### config.mk
export PLATFORM = asap7
export DESIGN_NAME = ifm_rd_sched_flat
export DESIGN_NICKNAME = d
export VERILOG_FILES = /design/src/rtl/ifm_rd_sched_if.sv /design/src/rtl/ifm_rd_sched.sv /design/src/flat_wrapper.sv
export SDC_FILE = /design/constraint.sdc
export NUM_CORES = 1
export LEC_CHECK = 0
export BUFFER_PORTS_ARGS = -buffer_cell BUFx2_ASAP7_75t_R
export CORE_ASPECT_RATIO = 0.8
export CORE_MARGIN = 2
export CORE_UTILIZATION = 48
export CORNER = BC
export DETAILED_ROUTE_END_ITERATION = 16
export HOLD_SLACK_MARGIN = 2.0
export PLACE_DENSITY_LB_ADDON = 0.08
export SETUP_SLACK_MARGIN = 2.0
export SYNTH_ARGS = -nofsm -noshare
export SYNTH_HDL_FRONTEND = slang
export SYNTH_SLANG_ARGS = --single-unit
### constraint.sdc
# times in ps, capacitances in fF
create_clock -name clk -period 250 [get_ports clk]
set_input_delay 12.5 -clock clk [delete_from_list [all_inputs] [get_ports clk]]
set_output_delay 12.5 -clock clk [all_outputs]
set_load 1 [all_outputs]
### src/rtl/ifm_rd_sched_if.sv
// Reader command/data, loader write and RAM port bundle for the ifmap read scheduler.
// slave = scheduler side, master = reader/loader/RAM side.
interface ifm_rd_sched_if #(
    parameter int DATA_WIDTH = 10,
    parameter int ADDR_WIDTH = 12,
    parameter int LEN_WIDTH  = 8
);
    logic                  r0_cmd_valid;
    logic                  r0_cmd_ready;
    logic [ADDR_WIDTH-1:0] r0_cmd_addr;
    logic [LEN_WIDTH-1:0]  r0_cmd_len;
    logic                  r0_data_valid;
    logic [DATA_WIDTH-1:0] r0_data;
    logic                  r0_data_last;

    logic                  r1_cmd_valid;
    logic                  r1_cmd_ready;
    logic [ADDR_WIDTH-1:0] r1_cmd_addr;
    logic [LEN_WIDTH-1:0]  r1_cmd_len;
    logic                  r1_data_valid;
    logic [DATA_WIDTH-1:0] r1_data;
    logic                  r1_data_last;

    logic                  wr_valid;
    logic [ADDR_WIDTH-1:0] wr_addr;
    logic [DATA_WIDTH-1:0] wr_data;

    logic                  ram_read_req;
    logic [ADDR_WIDTH-1:0] ram_read_addr;
    logic [DATA_WIDTH-1:0] ram_read_data;
    logic                  ram_write_req;
    logic [ADDR_WIDTH-1:0] ram_write_addr;
    logic [DATA_WIDTH-1:0] ram_write_data;

    logic                  busy;

    modport slave (
        input  r0_cmd_valid, r0_cmd_addr, r0_cmd_len,
        output r0_cmd_ready, r0_data_valid, r0_data, r0_data_last,
        input  r1_cmd_valid, r1_cmd_addr, r1_cmd_len,
        output r1_cmd_ready, r1_data_valid, r1_data, r1_data_last,
        input  wr_valid, wr_addr, wr_data,
        output ram_read_req, ram_read_addr,
        input  ram_read_data,
        output ram_write_req, ram_write_addr, ram_write_data,
        output busy
    );

    modport master (
        output r0_cmd_valid, r0_cmd_addr, r0_cmd_len,
        input  r0_cmd_ready, r0_data_valid, r0_data, r0_data_last,
        output r1_cmd_valid, r1_cmd_addr, r1_cmd_len,
        input  r1_cmd_ready, r1_data_valid, r1_data, r1_data_last,
        output wr_valid, wr_addr, wr_data,
        input  ram_read_req, ram_read_addr,
        output ram_read_data,
        input  ram_write_req, ram_write_addr, ram_write_data,
        input  busy
    );
endinterface

### src/rtl/ifm_rd_sched.sv
// Round-robin two-reader burst scheduler for the ifmap RAM; cmd accept to first data 3 cycles.
// Commands held off by cmd_ready while a burst runs; read data has no backpressure; loader writes always pass.
module ifm_rd_sched #(
    parameter int DATA_WIDTH = 10,
    parameter int ADDR_WIDTH = 12,
    parameter int LEN_WIDTH  = 8
) (
    input  logic           clk,
    input  logic           rst,
    ifm_rd_sched_if.slave  bus
);
    typedef enum logic {IDLE, RUN} state_t;

    typedef struct packed {
        logic vld;
        logic owner;
        logic last;
    } tag_t;

    state_t                state_q, state_d;
    logic [ADDR_WIDTH-1:0] addr_q, addr_d;
    logic [LEN_WIDTH-1:0]  cnt_q, cnt_d;
    // Owner of the last accepted burst; doubles as the round-robin pointer.
    logic                  owner_q, owner_d;
    tag_t                  tag1_q, tag2_q, tag_in;
    logic                  grant0, grant1, stall, issue;

    always_comb begin
        state_d = state_q;
        addr_d  = addr_q;
        cnt_d   = cnt_q;
        owner_d = owner_q;
        grant0  = 1'b0;
        grant1  = 1'b0;
        stall   = 1'b0;
        issue   = 1'b0;
        tag_in  = '0;
        case (state_q)
            IDLE: begin
                if (bus.r0_cmd_valid && (!bus.r1_cmd_valid || owner_q)) begin
                    grant0 = 1'b1;
                end else if (bus.r1_cmd_valid) begin
                    grant1 = 1'b1;
                end
                if (grant0 || grant1) begin
                    state_d = RUN;
                    owner_d = grant1;
                    addr_d  = grant1 ? bus.r1_cmd_addr : bus.r0_cmd_addr;
                    cnt_d   = grant1 ? bus.r1_cmd_len  : bus.r0_cmd_len;
                end
            end
            RUN: begin
                // A same-cycle write to the read address would return stale data; retry next cycle.
                stall = bus.wr_valid && (bus.wr_addr == addr_q);
                issue = !stall;
                if (issue) begin
                    addr_d = addr_q + 1'b1;
                    cnt_d  = cnt_q - 1'b1;
                    tag_in = '{vld: 1'b1, owner: owner_q, last: (cnt_q == '0)};
                    if (cnt_q == '0) begin
                        state_d = IDLE;
                    end
                end
            end
            default: state_d = IDLE;
        endcase
    end

    always_ff @(posedge clk) begin
        if (rst) begin
            state_q <= IDLE;
            addr_q  <= '0;
            cnt_q   <= '0;
            owner_q <= 1'b1;
            tag1_q  <= '0;
            tag2_q  <= '0;
        end else begin
            state_q <= state_d;
            addr_q  <= addr_d;
            cnt_q   <= cnt_d;
            owner_q <= owner_d;
            tag1_q  <= tag_in;
            tag2_q  <= tag1_q;
        end
    end

    assign bus.r0_cmd_ready  = grant0 && !rst;
    assign bus.r1_cmd_ready  = grant1 && !rst;

    assign bus.ram_read_req  = issue && !rst;
    assign bus.ram_read_addr = rst ? '0 : addr_q;

    assign bus.r0_data       = bus.ram_read_data;
    assign bus.r1_data       = bus.ram_read_data;
    assign bus.r0_data_valid = !rst && tag2_q.vld && !tag2_q.owner;
    assign bus.r1_data_valid = !rst && tag2_q.vld &&  tag2_q.owner;
    assign bus.r0_data_last  = bus.r0_data_valid && tag2_q.last;
    assign bus.r1_data_last  = bus.r1_data_valid && tag2_q.last;

    assign bus.ram_write_req  = bus.wr_valid;
    assign bus.ram_write_addr = bus.wr_addr;
    assign bus.ram_write_data = bus.wr_data;

    assign bus.busy = !rst && ((state_q == RUN) || tag1_q.vld || tag2_q.vld);
endmodule
### src/flat_wrapper.sv
// flat-port wrapper written by rule: the top's interface ports become plain ports
module ifm_rd_sched_flat 
#(
    parameter int DATA_WIDTH = 10,
    parameter int ADDR_WIDTH = 12,
    parameter int LEN_WIDTH  = 8
)
  (clk, rst, bus_r0_cmd_valid, bus_r0_cmd_addr, bus_r0_cmd_len, bus_r0_cmd_ready, bus_r0_data_valid, bus_r0_data, bus_r0_data_last, bus_r1_cmd_valid, bus_r1_cmd_addr, bus_r1_cmd_len, bus_r1_cmd_ready, bus_r1_data_valid, bus_r1_data, bus_r1_data_last, bus_wr_valid, bus_wr_addr, bus_wr_data, bus_ram_read_req, bus_ram_read_addr, bus_ram_read_data, bus_ram_write_req, bus_ram_write_addr, bus_ram_write_data, bus_busy);
  ifm_rd_sched_if #(.DATA_WIDTH(DATA_WIDTH), .ADDR_WIDTH(ADDR_WIDTH), .LEN_WIDTH(LEN_WIDTH)) bus_i ();
  input  logic clk;
  input  logic rst;
  input wire logic [$bits(bus_i.r0_cmd_valid)-1:0] bus_r0_cmd_valid;
  input wire logic [$bits(bus_i.r0_cmd_addr)-1:0] bus_r0_cmd_addr;
  input wire logic [$bits(bus_i.r0_cmd_len)-1:0] bus_r0_cmd_len;
  output wire logic [$bits(bus_i.r0_cmd_ready)-1:0] bus_r0_cmd_ready;
  output wire logic [$bits(bus_i.r0_data_valid)-1:0] bus_r0_data_valid;
  output wire logic [$bits(bus_i.r0_data)-1:0] bus_r0_data;
  output wire logic [$bits(bus_i.r0_data_last)-1:0] bus_r0_data_last;
  input wire logic [$bits(bus_i.r1_cmd_valid)-1:0] bus_r1_cmd_valid;
  input wire logic [$bits(bus_i.r1_cmd_addr)-1:0] bus_r1_cmd_addr;
  input wire logic [$bits(bus_i.r1_cmd_len)-1:0] bus_r1_cmd_len;
  output wire logic [$bits(bus_i.r1_cmd_ready)-1:0] bus_r1_cmd_ready;
  output wire logic [$bits(bus_i.r1_data_valid)-1:0] bus_r1_data_valid;
  output wire logic [$bits(bus_i.r1_data)-1:0] bus_r1_data;
  output wire logic [$bits(bus_i.r1_data_last)-1:0] bus_r1_data_last;
  input wire logic [$bits(bus_i.wr_valid)-1:0] bus_wr_valid;
  input wire logic [$bits(bus_i.wr_addr)-1:0] bus_wr_addr;
  input wire logic [$bits(bus_i.wr_data)-1:0] bus_wr_data;
  output wire logic [$bits(bus_i.ram_read_req)-1:0] bus_ram_read_req;
  output wire logic [$bits(bus_i.ram_read_addr)-1:0] bus_ram_read_addr;
  input wire logic [$bits(bus_i.ram_read_data)-1:0] bus_ram_read_data;
  output wire logic [$bits(bus_i.ram_write_req)-1:0] bus_ram_write_req;
  output wire logic [$bits(bus_i.ram_write_addr)-1:0] bus_ram_write_addr;
  output wire logic [$bits(bus_i.ram_write_data)-1:0] bus_ram_write_data;
  output wire logic [$bits(bus_i.busy)-1:0] bus_busy;
  assign bus_i.r0_cmd_valid = bus_r0_cmd_valid;
  assign bus_i.r0_cmd_addr = bus_r0_cmd_addr;
  assign bus_i.r0_cmd_len = bus_r0_cmd_len;
  assign bus_r0_cmd_ready = bus_i.r0_cmd_ready;
  assign bus_r0_data_valid = bus_i.r0_data_valid;
  assign bus_r0_data = bus_i.r0_data;
  assign bus_r0_data_last = bus_i.r0_data_last;
  assign bus_i.r1_cmd_valid = bus_r1_cmd_valid;
  assign bus_i.r1_cmd_addr = bus_r1_cmd_addr;
  assign bus_i.r1_cmd_len = bus_r1_cmd_len;
  assign bus_r1_cmd_ready = bus_i.r1_cmd_ready;
  assign bus_r1_data_valid = bus_i.r1_data_valid;
  assign bus_r1_data = bus_i.r1_data;
  assign bus_r1_data_last = bus_i.r1_data_last;
  assign bus_i.wr_valid = bus_wr_valid;
  assign bus_i.wr_addr = bus_wr_addr;
  assign bus_i.wr_data = bus_wr_data;
  assign bus_ram_read_req = bus_i.ram_read_req;
  assign bus_ram_read_addr = bus_i.ram_read_addr;
  assign bus_i.ram_read_data = bus_ram_read_data;
  assign bus_ram_write_req = bus_i.ram_write_req;
  assign bus_ram_write_addr = bus_i.ram_write_addr;
  assign bus_ram_write_data = bus_i.ram_write_data;
  assign bus_busy = bus_i.busy;
  ifm_rd_sched #(.DATA_WIDTH(DATA_WIDTH), .ADDR_WIDTH(ADDR_WIDTH), .LEN_WIDTH(LEN_WIDTH)) u_core (.clk(clk), .rst(rst), .bus(bus_i));
endmodule
=== Word-level counts from Yosys, hierarchy flattened ===
Cells that the tools add are included.

* Bits in registers: 28
* Input port bits: 77
* Output and inout port bits: 63
* Word-level logic and storage cells: 62

* Add/sub/neg operators: 2
* Equal/unequal tests: 3
* Multiplexer cells: 22
* Bitwise gates (word level): 1
* Reduce and logical (&&, ||, !) cells: 24

{| class="wikitable"
|+ Operators by type and width
! cell !! count
|-
| $mux W12 || 4
|-
| $mux W8 || 3
|-
| $pmux W12 S2 || 1
|-
| $pmux W8 S2 || 1
|-
| $add A12 B1 Y12 const B || 1
|-
| $eq A12 B12 Y1 || 1
|-
| $logic_and A1 B1 Y1 || 11
|-
| $mux W1 || 11
|-
| $logic_not A8 Y1 || 1
|-
| $sub A8 B1 Y8 const B || 1
|-
| $logic_not A1 Y1 || 4
|-
| $logic_or A1 B1 Y1 || 4
|-
| $reduce_and A2 Y1 || 2
|-
| $mux W3 || 1
|-
| $reduce_or A3 Y1 || 1
|-
| $ne A2 B1 Y1 const B || 1
|-
| $ne A2 B2 Y1 const B || 1
|-
| $pmux W1 S2 || 1
|-
| $reduce_or A2 Y1 || 1
|-
| $not A1 Y1 || 1
|}

=== Logic depth before layout (Yosys ltp) ===
Gate-level depths: netlist of the first run.

* Word-level depth: 8
* Gate-level depth with buffers: 8
* Depth with buffers taken out: 6

=== Least setup slack after synthesis of the first run ===
OpenSTA, ideal clock, no wires.

* Path kind: register -> register
* Start: register u_core.addr_q[4]
* End: register u_core.addr_q[4]
* Setup time: 15.0 ps
* Data arrival time: 199.8 ps
* Data required time: 235.0 ps
* Slack: 35.2 ps
* Stages on the path, launching flop included: 8
* Buffers on the path: 1
* Clock period less this slack: 214.8 ps
* Cells stage by stage: DFFHQNx1 > XOR2x2 > AND5x1 > AND4x2 > OA21x2 > BUFx6f > OA21x2 > AO21x2

* Longest elaborated chain between the ends: 4
* Elaborated cells on any way between the ends: 7
* Those cells by class: 1 x add/sub; 2 x eq/ne; 2 x mux; 2 x reduce/logical

{| class="wikitable"
|+ RTL lines
! element !! line !! RTL
|-
| from (decl) || ifm_rd_sched.sv:21 || <nowiki>logic [ADDR_WIDTH-1:0] addr_q, addr_d;</nowiki>
|-
| from (signal assigned) || ifm_rd_sched.sv:79 || <nowiki>addr_q <= addr_d;</nowiki>
|-
| branches (longest 4 deep; another with $add A12 B1 Y12) || n/a ||
|}

Several ways; the timed one is not identified. The select of a mux whose other input is x is not followed.
A chain may end at the register's enable or synchronous reset.

=== Worst setup path in the final report of the first run ===
* Start: register u_core.addr_q[4]
* End: output bus_ram_read_req

* Longest elaborated chain between the ends: 5

{| class="wikitable"
|+ RTL lines
! element !! line !! RTL
|-
| $eq A12 B12 Y1 || ifm_rd_sched.sv:54 || <nowiki>stall = bus.wr_valid && (bus.wr_addr == addr_q);</nowiki>
|-
| $logic_and A1 B1 Y1 || ifm_rd_sched.sv:54 ||
|-
| $logic_not A1 Y1 || ifm_rd_sched.sv:55 || <nowiki>issue = !stall;</nowiki>
|-
| $mux W1 || ifm_rd_sched.sv:38 || <nowiki>case (state_q)</nowiki>
|-
| $logic_and A1 B1 Y1 || ifm_rd_sched.sv:90 || <nowiki>assign bus.ram_read_req = issue && !rst;</nowiki>
|-
| to (decl) || flat_wrapper.sv:29 || <nowiki>output wire logic [$bits(bus_i.ram_read_req)-1:0] bus_ram_read_req;</nowiki>
|}

No other way between the ends.

==> results.md, run 1 <==
* HPWL after DPL at 734.6 um
* RSZ-0062 raised after global routing: false
* # fillers at 423
* P per Cell Area at 14,720 nW/um2
* Hold path depth at 4
* Final Hold Viols at 0
* Final Critical Period at 241.4 ps
* First-pass GRT wire length at 1369 um
* Core ar. at 69.68 um2
* Crit-path max cell delay at 46 ps
* Drt total wl at 914 um
* CTS tree: done
* TritonCTS Sinks at 28
* Initial core utilization at 51.12%
* Total GRT Usage at 6.696%
* Bufs and invs on worst path at 1
* Most frequent cells after synthesis: 57 x BUFx2, 28 x AND2x2, 28 x DFFHQNx1, 27 x AO21x1, 24 x NOR2x1
* Hold Path Class: input pin to flip-flop
* Worst-skew pair later-pin latency at 39 ps
* Largest net degree at the start of global routing at 24
* Share of cells above drive strength 1 at 50.53%
* Area added between synthesis and finish at 14.61%
* VDD IR-drop max at 4.598 mV
* Cell Chain, Critical Path: XOR2x2 -> AND5x1 -> AND4x2 -> OR2x4 -> NOR2x1 -> BUFx2
* DRC at 0
* Placement Cell Area at 40.34 um2
* H-tree depth at 1
* Max-slew headroom at 73.11%
* Finish-stage setup viols at 0
* Clock Tree Buf Depth at 2
* Worst reg2reg path depth at 6
* Clock buffer count from CTS at 3
* Setup Total Neg Slack at 0 ps
* Row count at 27
* Fin Clk Skew at 3.358 ps
* # diodes at 0
* Critical Path Stages at 6
* Post-synthesis average cell area at 0.1099 um2
* Worst Max-Slew Pin Slew at 86.06 ps
* Synth Cell Area at 35.62 um2
* Vias at 2,902
* Post-CTS setup buffer count at 0
* Seq/Total Area, Yosys at 22.92%
* Ports at 140
* Drt via density at 6.780
* Top FF cell, synth: DFFHQNx1
* Top cell type's share of synthesized area at 22.92%
* Clock-pin slew on the worst setup and hold paths at 35 ps
* Grt ovf at 0
* Die Width at 13.63 um
* Outcome: complete, no violations
* Vias in the first global route at 2,586
* # Max-Cap Violations at 0
* Root Driver: BUFx2
* CP arrival at 229 ps
* Post-synthesis register bit count at 28
* Cell family with most CP delay: simple AND/OR/NAND/NOR gates
* Critical Path Fanout Max at 5
* Critical path endpoint category: output port
* Area taken by multi-input logic gates at 21.39 um2
* Ys async rst share at 0%
* Crit share post-route at 96.54%
* Die height at 11.71 um
* Cts hold-fix bufs at 2
* Post-synth top area cell: DFFHQNx1
* Routed Antenna Nets at 0
* Top-count cell post-synth: BUFx2
* Port bufs at 89
* Post-cts resize count at 0
* CP required at 238 ps
* Wire length per cell at 2.136 um
* Max Freq at 4.143 GHz
* Final nets at 452
* CP max-delay cell: DFFHQNx1
* Syn Inst Count at 324
* Design area at 40.82 um2
* 1st-pass router iterations at 3
* Syn. warnings at 1
* Pins Over Slew Limit at 0
* CP Launch Type: flip-flop
* Sequential cell area at 8.165 um2
* Die area at 159.6 um2
* Post-synth net total at 401
* Leak Pwr at 0.02627 uW
* DRT iter0 DRCs at 107
* Synth cell types at 32
* Placer Congestion at 0.5968
* Main area contributors after synthesis: DFFHQNx1 23%, BUFx2 12%, AND2x2 6.9%
* Critical path class: flip-flop to output port
## worst paths after layout
kind,start,endpoint,slack (ps)
worst max register to register,u_core.addr_q[1],u_core.cnt_q[6],15
worst min-delay path,bus_r0_cmd_addr[3],u_core.addr_q[3],4
worst max-delay path,u_core.addr_q[4],bus_ram_read_req,9
worst min register to register,u_core.tag1_q[0],u_core.tag2_q[0],35
## where the power goes
group          leakage [uW]  total [uW]  internal [uW]  switching [uW]
registers           0.00450         230            203            26.6
clock network      0.000217        78.8           26.2            52.7
logic                0.0216         292            162             131
total                0.0263         601            391             210
## registers in the layout (all words and copies together) (netlist names)
register        count
u_core.tag1_q       3
u_core.state_q      1
u_core.tag2_q       3
u_core.cnt_q        8
u_core.owner_q      1
u_core.addr_q      12
## cell usage in the layout (no fill, tap or decap)
cell,count
AND4x2,1
OR2x2,2
BUFx2,94
AO22x1,2
NAND2x1,20
NOR2x1,24
XOR2x1,3
OR4x1,5
BUFx4f,1
BUFx3,19
OR3x2,1
XNOR2x2,2
AND2x2,28
OA21x2,11
OR3x1,16
DFFHQNx1,28
AO21x2,1
AOI221x1,1
INVx1,21
OA211x2,17
AND4x1,7
AO32x1,2
OR2x4,1
XOR2x2,10
AOI21x1,6
AOI211x1,2
AO21x1,27
OAI21x1,10
AND3x1,9
BUFx6f,1
AND5x1,2
## kinds of logic after synthesis
family | after synthesis | share of synthesized area (%)
xor+xnor | 15 | 6.877
compound gates | 79 | 23.82
buf+inv | 86 | 17.03
simple gates | 116 | 29.35
flops | 28 | 22.92
## metal layers
metal	track usage [%]	up-vias	wire length, um
M1	-	1146	-
M2	14.88	1443	342
M3	12.33	218	390
M4	3.550	84	123
M5	1.843	11	56
M6	0.1968	0	1
M7	0	-	0
## metrics by stage
stage	setup slack (ps)	hold slack (ps)	util, %	total power, uW	instances
final	8.641	4.084	58.59	601.0	428
after detailed placement	19.09	25.02	57.90	527.8	422
after global routing	2.318	2.153	58.59	619.7	428
after global placement	20.56	25.02	57.90	527.1	422
after CTS	8.431	2.550	58.59	602.8	428
after floorplan	35.23	29.45	-	482.4	324
## worst min-delay path: stages
cell and delay (ps):
BUFx2 11, AOI21x1 7, OA211x2 18, AOI211x1 7
## area by class of cell
class | instances | area share (%)
sequential | 28 | 20.00
tap | 54 | 3.857
clock buffer | 4 | 0.8214
inverter | 21 | 2.250
multi-input combinational | 210 | 52.39
timing repair buffer | 111 | 20.68
Note: power is estimated with default switching activity, not from simulation.
==> run 2: changes to the inputs <==
--- a/config.mk
+++ b/config.mk
@@ -8,7 +8,7 @@
 export BUFFER_PORTS_ARGS = -buffer_cell BUFx2_ASAP7_75t_R
 export CORE_ASPECT_RATIO = 0.8
 export CORE_MARGIN = 2
-export CORE_UTILIZATION = 48
+export CORE_UTILIZATION = 43
 export CORNER = BC
 export DETAILED_ROUTE_END_ITERATION = 16
 export HOLD_SLACK_MARGIN = 2.0
==> constraint.sdc (replaced) <==
# times in ps, capacitances in fF
create_clock -name clk -period 220 [get_ports clk]
set_input_delay 11 -clock clk [delete_from_list [all_inputs] [get_ports clk]]
set_output_delay 11 -clock clk [all_outputs]
set_load 1 [all_outputs]
==> run 2 against run 1 <==
  * The run now ends with negative setup slack unresolved
  * Clock skew is 0.21 ps higher
  * Die area is 7.9% higher
  * Largest power group unchanged
  * Sequential power is 11% higher
  * Hold slack better by 0.42 ps
  * Total power is 16% higher
  * Critical path type unchanged
  * Critical endpoint unchanged
==> results.md, run 2 (synthesis gave the netlist of run 1 again) <==
* Cell family with most CP delay: simple AND/OR/NAND/NOR gates
* P per Cell Area at 16,360 nW/um2
* Pins Over Slew Limit at 0
* DRT iter0 DRCs at 64
* Largest Register: u_core.addr_q
* Regs by FF count: u_core.addr_q (12), u_core.cnt_q (8)
* Worst-skew pair later-pin latency at 40 ps
* Placer Congestion at 0.5742
* Clock-pin slew on the worst setup and hold paths at 37 ps
* Hold_sp: bus_r0_cmd_addr[7]
* Max Freq at 4.222 GHz
* Core ar. at 79.07 um2
* TritonCTS Sinks at 28
* RR Endpoint: u_core.cnt_q[1]
* Root Driver: BUFx2
* Commonest non-fill, non-tap cell in the layout: BUFx2
* CP arrival at 226 ps
* VDD IR-drop max at 3.994 mV
* Die height at 12.14 um
* Critical Path Fanout Max at 3
* Hold path depth at 4
* Max reg flops at 12
* Initial core utilization at 45.05%
* CTS tree: done
* Vias in the first global route at 2,731
* Total GRT Usage at 6.294%
* Final Hold Viols at 0
* # Max-Cap Violations at 0
* Reg-to-reg critical path startpoint: u_core.addr_q[2]
* Worst Hold Path EP: u_core.addr_q[7]
* Area added between synthesis and finish at 19.98%
* CP max-delay cell: DFFHQNx1
* # diodes at 0
* Max-slew headroom at 71.42%
* Place WS at 5.151 ps
* H-tree depth at 1
* Grt ovf at 0
* Die Width at 14.18 um
* Largest net degree at the start of global routing at 30
* Outcome: finished with violations
* Crit-path max cell delay at 46 ps
* Worst Max-Slew Pin Slew at 91.46 ps
* Finish-stage setup viols at 4
* 1st-pass router iterations at 4
* Cell Chain, Critical Path: XOR2x2 -> AND4x1 -> AND4x2 -> BUFx3 -> OR2x6 -> NOR2x2 -> BUFx3
* Worst reg2reg path depth at 9
* CP most frequent cell: BUFx3
* M3 Wirelength at 374 um
* CP Launch Type: flip-flop
* Placed insts at 436
* Leak Pwr at 0.02847 uW
* Die area at 172.1 um2
* Routed Antenna Nets at 0
* PnR worst setup slack at -16.87 ps
* Critical path endpoint category: output port
* R2R Setup Slk at -8 ps
* M4 WL post-DR at 99 um
* Final nets at 470
* Vias at 2,885
* Wire length per cell at 2.049 um
* Post-Layout Cell Count at 450
* Wl on M2 at 384 um
* Clock buffer count from CTS at 3
* HPWL after DPL at 747 um
* First-pass GRT wire length at 1414 um
* Critical path class: flip-flop to output port
* Port bufs at 89
* Bufs and invs on worst path at 2
* Drt via density at 6.411
* Fin Clk Skew at 3.567 ps
* # fillers at 495
* Clock Tree Buf Depth at 2
* Failing checks: negative setup slack
* Critical Path Stages at 7
* RSZ-0062 raised after global routing: true
* Crit share post-route at 107.7%
* Share of cells above drive strength 1 at 53.06%
* Fin util at 54.05%
* Most frequent cells in the layout: 92 x BUFx2, 37 x BUFx3, 28 x AND2x2, 28 x DFFHQNx1, 27 x AO21x1
* Ports at 140
* DRC at 0
* CP required at 209 ps
* Final Critical Period at 236.9 ps
* Row count at 29
* Hold Path Class: input pin to flip-flop
* Drt total wl at 922 um
-- run 2: cell count changes in the layout (fill, tap and decap cells not counted) --
cell and change:
BUFx4f -1, OR2x6 +1, INVx3 +1, BUFx6f +2, NOR2x1 -1, OR2x4 -1, BUFx2 -2, BUFx3 +18
NOR2x2 +1
-- run 2: how the worst max path moves through the flow --
stage	from	to	slack (ps)
2_1_floorplan	u_core.addr_q[4]	u_core.addr_q[4]	5
3_3_place_gp	u_core.addr_q[1]	u_core.addr_q[11]	7
3_5_place_dp	u_core.addr_q[1]	u_core.addr_q[11]	5
4_1_cts	u_core.addr_q[2]	bus_ram_read_req	-20
5_1_grt	u_core.addr_q[4]	bus_ram_read_req	-25
6_report	u_core.addr_q[2]	bus_ram_read_req	-17
-- run 2: repair_timing --
item,CTS,global route
hold buffers,1,0
setup buffers,1,8
endpoints found under the setup margin,2,5
pin swaps,3,13
resized for setup,3,0
endpoints found under the hold margin,1,0
-- run 2: power breakdown --
group / internal [uW] / total (uW) / switching, uW
Clock: 21.7 / 84.8 / 63.1
Combinational: 200 / 359 / 158
Sequential: 231 / 256 / 24.8
-- run 2: cell type report --
type | instances | area [um2] | area share (%)
sequential | 28 | 8.165 | 19.11
inverter | 21 | 0.9185 | 2.149
multi-input combinational | 210 | 21.51 | 50.32
clock inverter | 1 | 0.07290 | 0.1706
tap | 58 | 1.691 | 3.958
timing repair buffer | 129 | 10.16 | 23.78
clock buffer | 3 | 0.2187 | 0.5118
-- run 2: per-stage QoR --
stage                     TNS, ps  power (uW)  hold WS (ps)  instance area, um2
after global routing       -69.13       726.5         2.490               42.73
after CTS                  -19.87       695.4         3.685               42.03
final                      -31.19       699.1         4.499               42.73
after detailed placement        0       612.9         22.02               41.45
after floorplan                 0       548.2         27.95               35.62
after global placement          0       612.7         22.02               41.45
-- run 2: metal layers --
metal | part of all wire, % | GRT usage (%) | vias up
M4 | 11 | 2.852 | 77
M5 | 6.8 | 2.670 | 9
M2 | 42 | 14.54 | 1437
M6 | 0.11 | 0.1083 | 0
M3 | 41 | 10.84 | 182
M7 | 0 | 0 | -
M1 | - | - | 1180
-- run 2: worst min-delay path: stages --
cell and delay (ps):
BUFx2 11, OAI21x1 9, AOI21x1 6, OA211x2 21
